## config.mk

```make
export PLATFORM = asap7
export DESIGN_NAME = keycode_arbiter_flat
export DESIGN_NICKNAME = d
export VERILOG_FILES = /design/src/rtl/ball_pkg.sv /design/src/rtl/keycode_arbiter_if.sv /design/src/rtl/key_debounce.sv /design/src/rtl/keycode_arbiter.sv /design/src/flat_wrapper.sv
export SDC_FILE = /design/constraint.sdc
export NUM_CORES = 1
export LEC_CHECK = 0
export BUFFER_PORTS_ARGS = -buffer_cell BUFx2_ASAP7_75t_R
export CAP_MARGIN = 0
export CORE_MARGIN = 1.2
export CORE_UTILIZATION = 30
export CORNER = TC
export CTS_BUF_LIST = BUFx4_ASAP7_75t_R BUFx8_ASAP7_75t_R
export DETAILED_ROUTE_END_ITERATION = 8
export SETUP_SLACK_MARGIN = 40.0
export SLEW_MARGIN = 0
export SYNTH_ARGS = -nofsm -noshare
export SYNTH_HDL_FRONTEND = slang
export SYNTH_SLANG_ARGS = --single-unit
```

## constraint.sdc

```tcl
# times in ps, capacitances in fF
create_clock -name frame_clk -period 400 [get_ports frame_clk]
set_clock_uncertainty 20 [all_clocks]
set_input_delay 80 -clock frame_clk [delete_from_list [all_inputs] [get_ports frame_clk]]
set_output_delay 80 -clock frame_clk [all_outputs]
set_load 5 [all_outputs]
```

## src/rtl/ball_pkg.sv

```systemverilog
// Shared types and constants for the ball motion front end: direction indices,
// default keycodes and the keycode arbiter state type.
package ball_pkg;
    localparam int NUM_DIRS  = 4;
    localparam int NUM_SLOTS = 4;

    typedef enum logic [1:0] {
        DIR_W = 2'd0,
        DIR_S = 2'd1,
        DIR_A = 2'd2,
        DIR_D = 2'd3
    } dir_t;

    typedef enum logic {
        ARB_IDLE   = 1'b0,
        ARB_ACTIVE = 1'b1
    } arb_state_t;

    localparam logic [7:0] KC_NONE = 8'h00;
    localparam logic [7:0] KC_W    = 8'h1A;
    localparam logic [7:0] KC_S    = 8'h16;
    localparam logic [7:0] KC_A    = 8'h04;
    localparam logic [7:0] KC_D    = 8'h07;

    // Bit index equals dir_t value, so the lowest set bit is the W>S>A>D winner.
    function automatic dir_t prio_pick(input logic [NUM_DIRS-1:0] v);
        dir_t r;
        r = DIR_D;
        if (v[DIR_A]) r = DIR_A;
        if (v[DIR_S]) r = DIR_S;
        if (v[DIR_W]) r = DIR_W;
        return r;
    endfunction
endpackage

```

## src/rtl/keycode_arbiter_if.sv

```systemverilog
// Keycode word in, debounced direction keycode out.
interface keycode_arbiter_if;
    logic [31:0] keycodes;
    logic [7:0]  keycode;
    logic        key_valid;
    logic        press_pulse;

    modport master (output keycodes, input keycode, key_valid, press_pulse);
    modport slave  (input keycodes, output keycode, key_valid, press_pulse);
endinterface

```

## src/rtl/key_debounce.sv

```systemverilog
// Single-direction saturating hold counter; reports acceptance using the
// post-edge count so acceptance lands on the edge the threshold is reached.
module key_debounce #(
    parameter int THRESH = 2
) (
    input  logic clk,
    input  logic rst_n,
    input  logic held,
    output logic stable,
    output logic new_stable
);
    localparam logic [3:0] TH = 4'(THRESH);

    logic [3:0] cnt_q, cnt_d;

    always_comb begin
        cnt_d = 4'd0;
        if (held) cnt_d = (cnt_q >= TH) ? TH : cnt_q + 4'd1;
    end

    assign stable     = (cnt_d == TH);
    assign new_stable = stable && (cnt_q != TH);

    always_ff @(posedge clk or negedge rst_n) begin
        if (!rst_n) cnt_q <= 4'd0;
        else        cnt_q <= cnt_d;
    end
endmodule

```

## src/rtl/keycode_arbiter.sv

```systemverilog
// Turns the 4-slot HID keycode word into one debounced W/S/A/D keycode,
// tracking the most recent press and falling back to a still-held key.
module keycode_arbiter
    import ball_pkg::*;
#(
    parameter int         DEBOUNCE_FRAMES = 2,
    parameter logic [7:0] KEY_W           = KC_W,
    parameter logic [7:0] KEY_S           = KC_S,
    parameter logic [7:0] KEY_A           = KC_A,
    parameter logic [7:0] KEY_D           = KC_D
) (
    input  logic               frame_clk,
    input  logic               Reset_n,
    keycode_arbiter_if.slave   bus
);
    localparam logic [NUM_DIRS-1:0][7:0] DIR_CODES = {KEY_D, KEY_A, KEY_S, KEY_W};

    logic [NUM_DIRS-1:0] held, stable, new_stable;

    arb_state_t state_q, state_d;
    dir_t       act_q, act_d;
    logic [7:0] keycode_q, keycode_d;
    logic       valid_q, valid_d;
    logic       press_q, press_d;

    for (genvar d = 0; d < NUM_DIRS; d++) begin : g_dir
        logic [NUM_SLOTS-1:0] hit;
        for (genvar s = 0; s < NUM_SLOTS; s++) begin : g_slot
            assign hit[s] = (bus.keycodes[8*s +: 8] == DIR_CODES[d]);
        end
        assign held[d] = |hit;

        key_debounce #(.THRESH(DEBOUNCE_FRAMES)) u_deb (
            .clk        (frame_clk),
            .rst_n      (Reset_n),
            .held       (held[d]),
            .stable     (stable[d]),
            .new_stable (new_stable[d])
        );
    end

    always_comb begin
        state_d = state_q;
        act_d   = act_q;
        press_d = 1'b0;
        if (|new_stable) begin
            // A fresh press outranks a same-edge release of the active key.
            state_d = ARB_ACTIVE;
            act_d   = prio_pick(new_stable);
            press_d = (state_q == ARB_IDLE) || (act_d != act_q);
        end else if (state_q == ARB_ACTIVE && !stable[act_q]) begin
            if (|stable) begin
                act_d   = prio_pick(stable);
                press_d = 1'b1;
            end else begin
                state_d = ARB_IDLE;
            end
        end
        valid_d   = (state_d == ARB_ACTIVE);
        keycode_d = valid_d ? DIR_CODES[act_d] : KC_NONE;
    end

    always_ff @(posedge frame_clk or negedge Reset_n) begin
        if (!Reset_n) begin
            state_q   <= ARB_IDLE;
            act_q     <= DIR_W;
            keycode_q <= KC_NONE;
            valid_q   <= 1'b0;
            press_q   <= 1'b0;
        end else begin
            state_q   <= state_d;
            act_q     <= act_d;
            keycode_q <= keycode_d;
            valid_q   <= valid_d;
            press_q   <= press_d;
        end
    end

    assign bus.keycode     = keycode_q;
    assign bus.key_valid   = valid_q;
    assign bus.press_pulse = press_q;
endmodule
```

## src/flat_wrapper.sv

```systemverilog
// flat-port wrapper written by rule: the top's interface ports become plain ports
module keycode_arbiter_flat import ball_pkg::*;
#(
    parameter int         DEBOUNCE_FRAMES = 2,
    parameter logic [7:0] KEY_W           = KC_W,
    parameter logic [7:0] KEY_S           = KC_S,
    parameter logic [7:0] KEY_A           = KC_A,
    parameter logic [7:0] KEY_D           = KC_D
)
  (frame_clk, Reset_n, bus_keycodes, bus_keycode, bus_key_valid, bus_press_pulse);
  keycode_arbiter_if bus_i ();
  input  logic frame_clk;
  input  logic Reset_n;
  input wire logic [$bits(bus_i.keycodes)-1:0] bus_keycodes;
  output wire logic [$bits(bus_i.keycode)-1:0] bus_keycode;
  output wire logic [$bits(bus_i.key_valid)-1:0] bus_key_valid;
  output wire logic [$bits(bus_i.press_pulse)-1:0] bus_press_pulse;
  assign bus_i.keycodes = bus_keycodes;
  assign bus_keycode = bus_i.keycode;
  assign bus_key_valid = bus_i.key_valid;
  assign bus_press_pulse = bus_i.press_pulse;
  keycode_arbiter #(.DEBOUNCE_FRAMES(DEBOUNCE_FRAMES), .KEY_W(KEY_W), .KEY_S(KEY_S), .KEY_A(KEY_A), .KEY_D(KEY_D)) u_core (.frame_clk(frame_clk), .Reset_n(Reset_n), .bus(bus_i));
endmodule
```

=== Yosys cells after proc, flatten, opt, wreduce, memory -nomap -nowiden ===
Index checks and enable logic that the tools add are counted.

* Reductions and logical operators: 13
* Equal/unequal tests: 25
* Muxes and demuxes: 29
* Bitwise gates (word level): 1
* $lt $le $gt $ge: 6
* Add/subtract/negate cells: 4

{| class="wikitable"
|+ Operator list
! operator !! number
|-
| $eq A8 B3 Y1 const B || 8
|-
| $eq A8 B5 Y1 const B || 8
|-
| $mux W4 || 8
|-
| $reduce_or A4 Y1 || 6
|-
| $add A4 B1 Y4 const B || 4
|-
| $bmux W8 S2 || 1
|-
| $eq A4 B2 Y1 const B || 4
|-
| $ge A4 B2 Y1 const B || 4
|-
| $mux W2 || 8
|-
| $mux W8 || 2
|-
| $ne A4 B2 Y1 const B || 4
|-
| $mux W1 || 9
|-
| $lt A2 B3 Y1 const B || 2
|-
| $logic_and A1 B1 Y1 || 5
|-
| $bmux W1 S2 || 1
|-
| $ne A2 B2 Y1 || 1
|-
| $logic_not A1 Y1 || 1
|-
| $logic_or A1 B1 Y1 || 1
|-
| $not A1 Y1 || 1
|}

* Input bits: 34
* Logic and storage cells: 86
* Flip-flop bits (word level): 28

=== Longest topological paths before layout ===
Gate-level depths: netlist of the first run.

* Depth after elaboration: 13
* Gate-level depth with buffers: 10
* Mapped depth without buffers: 10

=== Modules after synthesis ===
A second synthesis of the first run with hierarchy kept.

* Cells, all modules: 145
* Area total of the unflattened synthesis: 17.904 µm²

{| class="wikitable"
|+ Modules (own cells, without submodules)
! module !! cells an instance !! instances !! seq. area each (µm²) !! area an instance (µm²)
|-
| keycode_arbiter || 113 || 1 || 3.412 || 13.122
|-
| key_debounce || 8 || 4 || 0.758 || 1.196
|}

=== Worst setup path before layout of the first run ===
No wires, ideal clock.

* Kind: input-to-reg
* From: input bus_keycodes[15]
* To: register u_core.keycode_q[0] (netlist: u_core.bus.keycode[0])
* Arrival time: 364.0 ps
* Slack: -2.9 ps
* Stages on the path: 9
* Path buffers: 0
* Data required time: 361.1 ps
* Library setup time: 18.9 ps
* Path through: OR4x1 -> OR5x1 -> AND4x2 -> OA22x2 -> AND3x2 -> OA211x2 -> OR3x2 -> INVx4 -> AND3x4

* Word-level cells in the longest chain between the ends: 13
* Elaborated cells on any way between the ends: 42
* Classes of those cells: eq/ne: 8; mux: 22; reduce/logical: 12

{| class="wikitable"
|+ RTL lines
! what !! RTL line !! RTL
|-
| start: declaration || flat_wrapper.sv:14 || <nowiki>input wire logic [$bits(bus_i.keycodes)-1:0] bus_keycodes;</nowiki>
|-
| $eq A8 B3 Y1 or $eq A8 B5 Y1 (tied branches) || keycode_arbiter.sv:29 || <nowiki>assign hit[s] = (bus.keycodes[8*s +: 8] == DIR_CODES[d]);</nowiki>
|-
| $reduce_or A4 Y1 || keycode_arbiter.sv:31 || <nowiki>assign held[d] = |hit;</nowiki>
|-
| $mux W4 || key_debounce.sv:18 || <nowiki>if (held) cnt_d = (cnt_q >= TH) ? TH : cnt_q + 4'd1;</nowiki>
|-
| $eq A4 B2 Y1 || key_debounce.sv:21 || <nowiki>assign stable = (cnt_d == TH);</nowiki>
|-
| $mux W1 (tied with other cells) || ball_pkg.sv:29 || <nowiki>if (v[DIR_A]) r = DIR_A;</nowiki>
|-
| $mux W2 (tied with other cells) || ball_pkg.sv:30 || <nowiki>if (v[DIR_S]) r = DIR_S;</nowiki>
|-
| $mux W2 (tied with other cells) || ball_pkg.sv:31 || <nowiki>if (v[DIR_W]) r = DIR_W;</nowiki>
|-
| $mux W2 (tied with other cells) || keycode_arbiter.sv:52 || <nowiki>if (|stable) begin</nowiki>
|-
| $mux W2 (on tied branches) || keycode_arbiter.sv:51, keycode_arbiter.sv:46 ||
|-
| $mux W2 * || keycode_arbiter.sv:46 || <nowiki>if (|new_stable) begin</nowiki>
|-
| named net u_core.act_d[0] || keycode_arbiter.sv:21 || <nowiki>dir_t act_q, act_d;</nowiki>
|-
| $bmux W8 S2 * || keycode_arbiter.sv:60 || <nowiki>keycode_d = valid_d ? DIR_CODES[act_d] : KC_NONE;</nowiki>
|-
| $mux W8 (implied by the code) * || keycode_arbiter.sv:60 ||
|-
| $mux W8 * || keycode_arbiter.sv:60 ||
|-
| named net u_core.keycode_d[0] || keycode_arbiter.sv:22 || <nowiki>logic [7:0] keycode_q, keycode_d;</nowiki>
|-
| end signal: assignment || keycode_arbiter.sv:73 || <nowiki>keycode_q <= keycode_d;</nowiki>
|-
| end: declaration || keycode_arbiter.sv:22 ||
|}

The timed path passes the listed nets; every way through them passes the cells marked *. The select of a mux whose other input is x is not followed.

=== Worst setup path after layout of the first run ===
* From: input bus_keycodes[23]
* To: register u_core.keycode_q[0] (netlist: u_core.bus.keycode[0])

Same word-level chain as after synthesis.

==> impl_metrics.py, run 1 <==
metrics = {
    "global_route": {
        "overflow": 0,
        "grt_pass1_wl_um": 616,
        "grt_max_degree": 18,
        "grt_usage_pct": 4.720,
        "grt_pass1_vias": 1511,
    },
    "placement": {
        "place_congestion": 0.5320,
        "place_area_sq_um": 24.30,
        "dp_slack_ps": -19.40,
        "dpl.cell_count": 267,
        "dp_hpwl_um": 330.4,
        "io_buffers": 40,
    },
    "clock_tree": {
        "htreeDepth": 1,
        "holdBufCountCts": 0,
        "root_buffer": "BUFx4",
        "clk_pin_slew_ps": 19,
        "clock-sinks": 17,
        "tritoncts": "built",
        "cts_buffers": 3,
        "clk_path_buf_depth": 2,
        "insertion_delay_ps": 50,
    },
    "timing": {
        "setup-violations-final": 0,
        "fmax_mhz": 2755,
        "setup_ws_ps": 37.07,
        "worstMarginPinSlew_ps": 74.20,
        "hold_slack_ps": 14.72,
        "drv_slew": 0,
        "period_minus_slack_ps": 362.9,
        "slew_headroom_pct": 76.81,
        "min_period_over_period_pct": 90.73,
        "finalHoldViolCount": 0,
        "rsz0062_at_grt": "true",
    },
    "detailed_routing": {
        "wl_um": 384,
        "m3_length_um": 167,
        "num_vias": 1600,
        "via_per_inst": 5.755,
        "drc_errors": 0,
        "ant_nets": 0,
        "wl_per_cell_um": 1.381,
        "drt_iter0_markers": 11,
        "wl_m4_um": 30,
        "m2_length_um": 124,
        "dr.pass1.iters": 3,
    },
    "yosys": {
        "yosysSeqAreaShare_pct": 37.05,
        "yosys.area.top_type": "DFFASRHQNx1",
        "ys_ff_latch": 17,
        "yosysWarnings": 1,
        "synth.avg_cell_area_sq_um": 0.1260,
        "synth_area_sq_um": 17.39,
        "synth_area_leaders": "DFFASRHQNx1 37%, OR4x1 9.4%, INVx1 6.8%",
        "ys_types": 32,
        "synth_top_area_share_pct": 37.05,
        "synth_cells": 138,
    },
    "power_and_ir_drop": {
        "power.density_nw_per_um2": 3282,
        "total_power_mw": 0.08416,
        "leakage_nw": 23.20,
        "ir_worst_vdd_v": 0.001759,
    },
    "floorplanning": {
        "core-area_sq_um": 55.11,
        "fp-row-count": 27,
        "io-pin-count": 44,
        "dieWidth_um": 10.01,
        "dieArea_sq_um": 100.3,
        "die_y_um": 10.01,
        "start_util_pct": 31.56,
    },
    "critical_path": {
        "startpoint_type": "input pin",
        "worstSetupPathType": "in2reg",
        "cp_max_fo": 5,
        "required_ps": 413,
        "crit_path_end_kind": "flip-flop",
        "arrival_ps": 376,
    },
    "cells_and_area": {
        "diodes": 0,
        "layout_common_cells": "35 x BUFx2, 31 x BUFx3, 27 x INVx1",
        "fin_nets": 259,
        "final_common_cell": "BUFx2",
        "final_area_sq_um": 25.65,
        "drive_above_1_share_pct": 44.64,
        "final_cells": 278,
        "syn_to_final_growth_pct": 47.44,
    },
    "hold_path": {
        "min_path_type": "in2async",
    },
    "outcome": {
        "outcome": "completed",
    },
    "flow_run": {
        "cap_viol_max_count": 0,
    },
}
-- flip-flops by register name, summed over array words and instances, names as in the netlist --
name and cells:
u_core.act_q 2, u_core.bus.press_pulse 1, u_core.state_q 1, u_core.g_dir.u_deb.cnt_q 8, u_core.bus.keycode 5
-- worst paths after layout --
| kind | depth (start not counted) | start | slack, ps | endpoint |
|---|---|---|---|---|
| max in group asynchronous | 1 | Reset_n | 326 | u_core.g_dir[0].u_deb.cnt_q[0] |
| min reg2reg | 1 | u_core.g_dir[1].u_deb.cnt_q[1] | 49 | u_core.g_dir[1].u_deb.cnt_q[0] |
| max | 10 | bus_keycodes[23] | 37 | u_core.bus.keycode[0] |
| max reg2reg | 7 | u_core.act_q[1] | 86 | u_core.bus.keycode[0] |
| min in group frame_clk | 1 | u_core.g_dir[1].u_deb.cnt_q[1] | 49 | u_core.g_dir[1].u_deb.cnt_q[0] |
| min | 1 | Reset_n | 15 | u_core.bus.keycode[2] |
-- synth_stat cells --
cell / number
OR5x1: 6
BUFx2: 3
AOI21x1: 2
AO32x1: 1
OR3x1: 5
AO221x1: 1
AND4x1: 3
OA221x2: 1
INVx1: 27
OA211x2: 2
BUFx3: 1
AND3x1: 3
NAND2x1: 11
NOR2x1: 5
XNOR2x2: 2
AO21x1: 5
AND3x4: 1
OR4x1: 16
TIELOx1: 1
OA22x2: 4
TIEHIx1: 1
INVx4: 1
OA21x2: 3
AND3x2: 1
OR3x2: 1
NOR3x1: 1
AO31x2: 1
AND2x2: 7
DFFASRHQNx1: 17
OR2x2: 2
AND4x2: 1
OAI21x1: 2
-- power by group --
group	internal, mW	total [mW]	switching, mW
sequential	0.0299	0.0307	0.000810
combinational	0.0100	0.0208	0.0108
clock	0.0179	0.0327	0.0147
total	0.0578	0.0842	0.0263
-- cells by family after synthesis --
logic type      after synthesis  share of synthesized area (%)
xor+xnor                      2                          1.844
compound gates               22                          15.84
buf+inv                      32                          9.053
other cells                   2                         0.5029
flops                        17                          37.05
simple gates                 63                          35.71
-- repair_timing --
| item | 4_1_cts | 5_1_grt |
|---|---|---|
| setup endpoints to repair | 4 | 4 |
| gates resized for setup | 9 | 2 |
| setup buffers | 5 | 2 |
| pin swaps | 17 | 7 |
-- per-stage QoR --
stage                     util [%]  setup TNS (ps)
after CTS                    46.16               0
after global placement       44.10          -74.50
after detailed placement     44.10          -70.16
final                        46.53               0
after global routing         46.53               0
after floorplan                  -               0
-- worst max-delay path, stage by stage --
cell     delay, ps
BUFx2           17
OR4x1           41
OR5x1           41
AND4x2          26
OA22x2          30
AND3x4          25
OA211x2         37
OR3x2           42
INVx4           11
AND3x4          24
-- routing by layer --
layer  vias to the layer above  global-route usage [%]  part of all wire (%)
M2                         827                   9.211                    32
M5                           0                   3.961                    16
M6                           0                       0                     0
M4                          44                   1.420                   7.8
M7                           -                       0                     0
M1                         636                       -                     -
M3                          93                   8.705                    43
-- final cells by class --
cell class / count / area (sq um)
fill: 321 / 29.47
sequential: 17 / 6.444
inverter: 28 / 1.268
tap: 54 / 1.575
tie: 20 / 0.8748
clock buffer: 4 / 0.4082
timing repair buffer: 68 / 5.672
multi-input combinational: 87 / 9.404
No activity file was read; power rests on OpenSTA's default activity.
==> run 2, diff against run 1 <==
--- a/config.mk
+++ b/config.mk
@@ -7,7 +7,7 @@
 export LEC_CHECK = 0
 export BUFFER_PORTS_ARGS = -buffer_cell BUFx2_ASAP7_75t_R
 export CAP_MARGIN = 0
-export CORE_MARGIN = 1.2
+export CORE_MARGIN = 1
 export CORE_UTILIZATION = 30
 export CORNER = TC
 export CTS_BUF_LIST = BUFx4_ASAP7_75t_R BUFx8_ASAP7_75t_R
==> impl_metrics.py, run 2 (synthesis gave the netlist of run 1 again) <==
metrics = {
    "global_route": {
        "grt_max_degree": 18,
        "grt_pass1_vias": 1525,
        "overflow": 0,
        "grt_usage_pct": 5.152,
        "grt_pass1_wl_um": 597,
    },
    "floorplanning": {
        "fp-row-count": 27,
        "io-pin-count": 44,
        "dieWidth_um": 9.614,
        "core-area_sq_um": 55.11,
        "start_util_pct": 31.56,
        "die_y_um": 9.614,
        "dieArea_sq_um": 92.43,
    },
    "detailed_routing": {
        "drc_errors": 0,
        "wl_um": 376,
        "wl_per_cell_um": 1.382,
        "dr.pass1.iters": 2,
        "drt_iter0_markers": 24,
        "via_per_inst": 5.875,
        "ant_nets": 0,
        "num_vias": 1598,
    },
    "cells_and_area": {
        "layout_common_cells": "34 x BUFx2, 27 x INVx1, 24 x BUFx3",
        "diodes": 0,
        "largest_reg_flops": 8,
        "final_cells": 272,
        "final_common_cell": "BUFx2",
        "regMostFlops": "u_core.g_dir.u_deb.cnt_q",
        "final_area_sq_um": 25.21,
        "drive_above_1_share_pct": 43.58,
        "syn_to_final_growth_pct": 44.93,
        "fin_nets": 253,
    },
    "clock_tree": {
        "holdBufCountCts": 0,
        "root_buffer": "BUFx4",
        "tritoncts": "built",
        "clk_path_buf_depth": 2,
        "cts_buffers": 3,
        "clock-sinks": 17,
        "clk_pin_slew_ps": 20,
        "htreeDepth": 1,
        "insertion_delay_ps": 51,
    },
    "placement": {
        "dp_hpwl_um": 325.6,
        "io_buffers": 40,
        "dpl.cell_count": 267,
        "place_congestion": 0.5498,
        "place_area_sq_um": 24.30,
    },
    "critical_path": {
        "required_ps": 414,
        "crit_slowest_cell": "OR4x1",
        "crit_path_end_kind": "flip-flop",
        "arrival_ps": 375,
        "path_cells": "BUFx2, OR4x1, OR4x1, OA21x2, AO32x1, AO21x1, OA211x2, OR3x2, INVx4, AND3x4",
        "crit_path_frequent_cell": "OR4x1",
        "max_stage_delay_ps": 42,
        "startpoint_type": "input pin",
        "worstSetupPathType": "in2reg",
        "cp_max_fo": 4,
    },
    "power_and_ir_drop": {
        "sequentialPowerShare_pct": 36.2,
        "power.density_nw_per_um2": 3363,
        "total_power_mw": 0.08478,
        "intPower_mw": 0.05790,
        "ir_worst_vdd_v": 0.0009785,
        "leakage_nw": 22.12,
        "switchingPower_mw": 0.02686,
        "swShare_pct": 31.68,
        "p_comb_share_pct": 24.6,
        "clkPwrFrac_pct": 39.2,
    },
    "timing": {
        "min_period_over_period_pct": 90.38,
        "fmax_mhz": 2766,
        "period_minus_slack_ps": 361.5,
        "drv_slew": 0,
        "slew_headroom_pct": 77.55,
        "setup-violations-final": 0,
        "worstMarginPinSlew_ps": 71.83,
        "finalHoldViolCount": 0,
        "rsz0062_at_grt": "true",
    },
    "outcome": {
        "outcome": "completed",
    },
    "hold_path": {
        "min_path_type": "in2async",
    },
    "flow_run": {
        "cap_viol_max_count": 0,
    },
}
-- run 2: changes by cell type in the layout (fill, tap and decap cells not counted) --
cell,previous run,this run
BUFx3,31,24
BUFx4f,0,2
AND4x1,2,1
AND4x2,2,3
BUFx2,35,34
-- run 2: metrics by stage --
step,setup slack [ps],setup TNS (ps),hold WS [ps],utilization (%)
2_1_floorplan,0.1910,0,38.84,-
3_3_place_gp,-17.31,-60.41,48.63,44.10
3_5_place_dp,-19.07,-69.98,47.83,44.10
4_1_cts,38.73,0,14.15,44.87
5_1_grt,36.58,0,14.18,45.74
6_report,38.46,0,13.22,45.74
-- run 2: final timing paths --
| kind | slack [ps] | cells past startpoint | endpoint | from |
|---|---|---|---|---|
| max | 38 | 10 | u_core.bus.keycode[0] | bus_keycodes[0] |
| min | 13 | 1 | u_core.bus.keycode[2] | Reset_n |
| max reg2reg | 86 | 7 | u_core.bus.keycode[0] | u_core.act_q[1] |
| min reg2reg | 48 | 1 | u_core.g_dir[1].u_deb.cnt_q[0] | u_core.g_dir[1].u_deb.cnt_q[1] |
| max in group asynchronous | 328 | 1 | u_core.g_dir[1].u_deb.cnt_q[0] | Reset_n |
| min in group frame_clk | 48 | 1 | u_core.g_dir[1].u_deb.cnt_q[0] | u_core.g_dir[1].u_deb.cnt_q[1] |
-- run 2: power groups by stage --
stage	clock (mW)	combinational [mW]	sequential, mW
6_report	0.0332	0.0209	0.0307
5_1_grt	0.0357	0.0219	0.0307
4_1_cts	0.0340	0.0197	0.0307
3_5_place_dp	0	0.0196	0.0316
3_3_place_gp	0	0.0195	0.0316
2_1_floorplan	0	0.00953	0.0314
-- run 2: per-layer routing --
metal  wire [um]  up-vias  track usage, %
M7             0        -               0
M6             0        0               0
M5            57        0           4.335
M4            27       64           1.505
M3           161      116           9.407
M2           130      794           10.29
M1             -      624               -
-- run 2: final cells by class --
| class | count | area [sq um] |
|---|---|---|
| fill | 314 | 29.90 |
| inverter | 28 | 1.268 |
| multi-input combinational | 87 | 9.419 |
| tap | 54 | 1.575 |
| timing repair buffer | 62 | 5.220 |
| tie | 20 | 0.8748 |
| clock buffer | 4 | 0.4082 |
| sequential | 17 | 6.444 |
-- run 2: critical path, delay by kind of cell --
kind / cells / cell delay, ps
simple gates: 4 / 143
compound gates: 4 / 123
buf+inv: 2 / 28
-- run 2: what timing repair did --
item,in CTS,in global routing
setup buffers,0,1
pin swaps,11,13
resized for setup,1,14
endpoints found under the setup margin,3,4
==> run 3, diff against run 2 <==
==> constraint.sdc (replaced) <==
# times in ps, capacitances in fF
create_clock -name frame_clk -period 400 [get_ports frame_clk]
set_clock_uncertainty 20 [all_clocks]
set_input_delay 0 -clock frame_clk [delete_from_list [all_inputs] [get_ports frame_clk]]
set_output_delay 0 -clock frame_clk [all_outputs]
set_load 5 [all_outputs]
==> impl_metrics.py, run 3 (synthesis gave the netlist of run 1 again) <==
metrics = {
    "outcome": {
        "outcome": "completed",
    },
    "timing": {
        "tns_ps": 0,
        "drv_slew": 0,
        "min_period_over_period_pct": 79.93,
        "worstMarginPinSlew_ps": 71.10,
        "period_minus_slack_ps": 319.7,
        "fmax_mhz": 3128,
        "setup-violations-final": 0,
        "slew_headroom_pct": 77.78,
        "finalHoldViolCount": 0,
        "rsz0062_at_grt": "false",
    },
    "flow_run": {
        "cap_viol_max_count": 0,
    },
    "critical_path": {
        "crit_start": "u_core.act_q[1]",
        "arrival_ps": 337,
        "cp_max_fo": 6,
        "startpoint_type": "flip-flop",
        "r2r-start": "u_core.act_q[1]",
        "required_ps": 417,
        "worstSetupPathType": "reg2reg",
        "crit_path_end_kind": "flip-flop",
    },
    "global_route": {
        "overflow": 0,
        "grt_pass1_wl_um": 581,
        "grt_pass1_vias": 1454,
        "grt_max_degree": 18,
        "grt_usage_pct": 4.863,
    },
    "cells_and_area": {
        "final_common_cell": "BUFx2",
        "syn_to_final_growth_pct": 35.71,
        "regMostFlops": "u_core.g_dir.u_deb.cnt_q",
        "fin_nets": 243,
        "diodes": 0,
        "layout_common_cells": "52 x BUFx2, 27 x INVx1, 17 x DFFASRHQNx1, 17 x TIEHIx1, 16 x OR4x1",
        "drive_above_1_share_pct": 39.90,
        "final_area_sq_um": 23.61,
        "largest_reg_flops": 8,
    },
    "placement": {
        "io_buffers": 40,
        "place_area_sq_um": 22.37,
        "place_congestion": 0.5420,
        "dp_hpwl_um": 298.9,
    },
    "detailed_routing": {
        "drc_errors": 0,
        "wl_m4_um": 30,
        "drt_iter0_markers": 12,
        "dr.pass1.iters": 2,
        "num_vias": 1486,
        "m3_length_um": 155,
        "via_per_inst": 5.672,
        "ant_nets": 0,
        "wl_um": 351,
        "wl_per_cell_um": 1.340,
        "m2_length_um": 136,
    },
    "clock_tree": {
        "tritoncts": "built",
        "clk_path_buf_depth": 2,
        "cts_buffers": 3,
        "clock-sinks": 17,
        "clk_pin_slew_ps": 21,
        "htreeDepth": 1,
        "cts_resized": 0,
        "insertion_delay_ps": 50,
        "root_buffer": "BUFx4",
    },
    "hold_path": {
        "min_path_type": "in2reg",
        "worstHoldStart": "bus_keycodes[27]",
    },
    "floorplanning": {
        "core-area_sq_um": 55.11,
        "io-pin-count": 44,
        "die_y_um": 9.614,
        "start_util_pct": 31.56,
        "dieArea_sq_um": 92.43,
        "fp-row-count": 27,
        "dieWidth_um": 9.614,
    },
    "power_and_ir_drop": {
        "ir_worst_vdd_v": 0.001472,
        "power.density_nw_per_um2": 3390,
        "leakage_nw": 18.34,
    },
}
==> run 3: what timing repair did <==
| action | CTS | global route |
|---|---|---|
| hold buffers | 12 | 0 |
| setup buffers | 0 | 0 |
| hold endpoints to repair | 20 | 0 |
==> run 3: per-layer routing <==
layer	up-vias	part of all wire (%)	track usage, %
M1	604	-	-
M3	76	44	9.231
M7	-	0	0
M2	775	39	10.62
M5	0	8.0	2.239
M4	31	8.5	1.734
M6	0	0	0
==> run 3: worst paths after layout <==
check                                                 end  cells past startpoint  slack, ps
max                                 u_core.bus.keycode[0]                      7         80
min                        u_core.g_dir[1].u_deb.cnt_q[1]                      5          8
max reg2reg                         u_core.bus.keycode[0]                      7         80
min reg2reg                u_core.g_dir[1].u_deb.cnt_q[0]                      1         47
max in group asynchronous  u_core.g_dir[1].u_deb.cnt_q[0]                      6        327
min in group asynchronous                  u_core.state_q                      6         10
==> run 3: layout make-up <==
| type | count | area [sq um] |
|---|---|---|
| Clock buffer | 3 | 0.3062 |
| Clock inverter | 1 | 0.05832 |
| Fill cell | 319 | 31.51 |
| Inverter | 28 | 1.268 |
| Multi-Input combinational cell | 87 | 9.287 |
| Sequential cell | 17 | 6.444 |
| Tap cell | 54 | 1.575 |
| Tie cell | 20 | 0.8748 |
| Timing Repair Buffer | 52 | 3.791 |
==> run 3: metrics by stage <==
step                power, mW  worst slack [ps]  std cells  util [%]  hold WS, ps
CTS                   0.08082             79.43        262     42.83        8.961
global route          0.08341             73.74        262     42.83        10.34
finish                0.08001             80.27        262     42.83        8.219
floorplan             0.04076             77.11        156         -       -41.16
global placement      0.04919             45.57        246     40.58       -8.547
detailed placement    0.04928             43.66        246     40.58       -8.437
==> run 3: worst max-delay path, stage by stage, from the launching register on <==
cell and delay (ps):
DFFASRHQNx1 85, AO21x1 32, OA22x2 29, AND3x1 25
OA211x2 33, OR3x2 42, INVx4 13, AND3x4 25
==> run 3: where the power goes <==
part | internal, mW | total [mW] | switching [mW]
Sequential | 0.0298 | 0.0306 | 0.000802
Clock | 0.0142 | 0.0302 | 0.0160
Combinational | 0.00855 | 0.0192 | 0.0106
Total | 0.0526 | 0.0800 | 0.0274
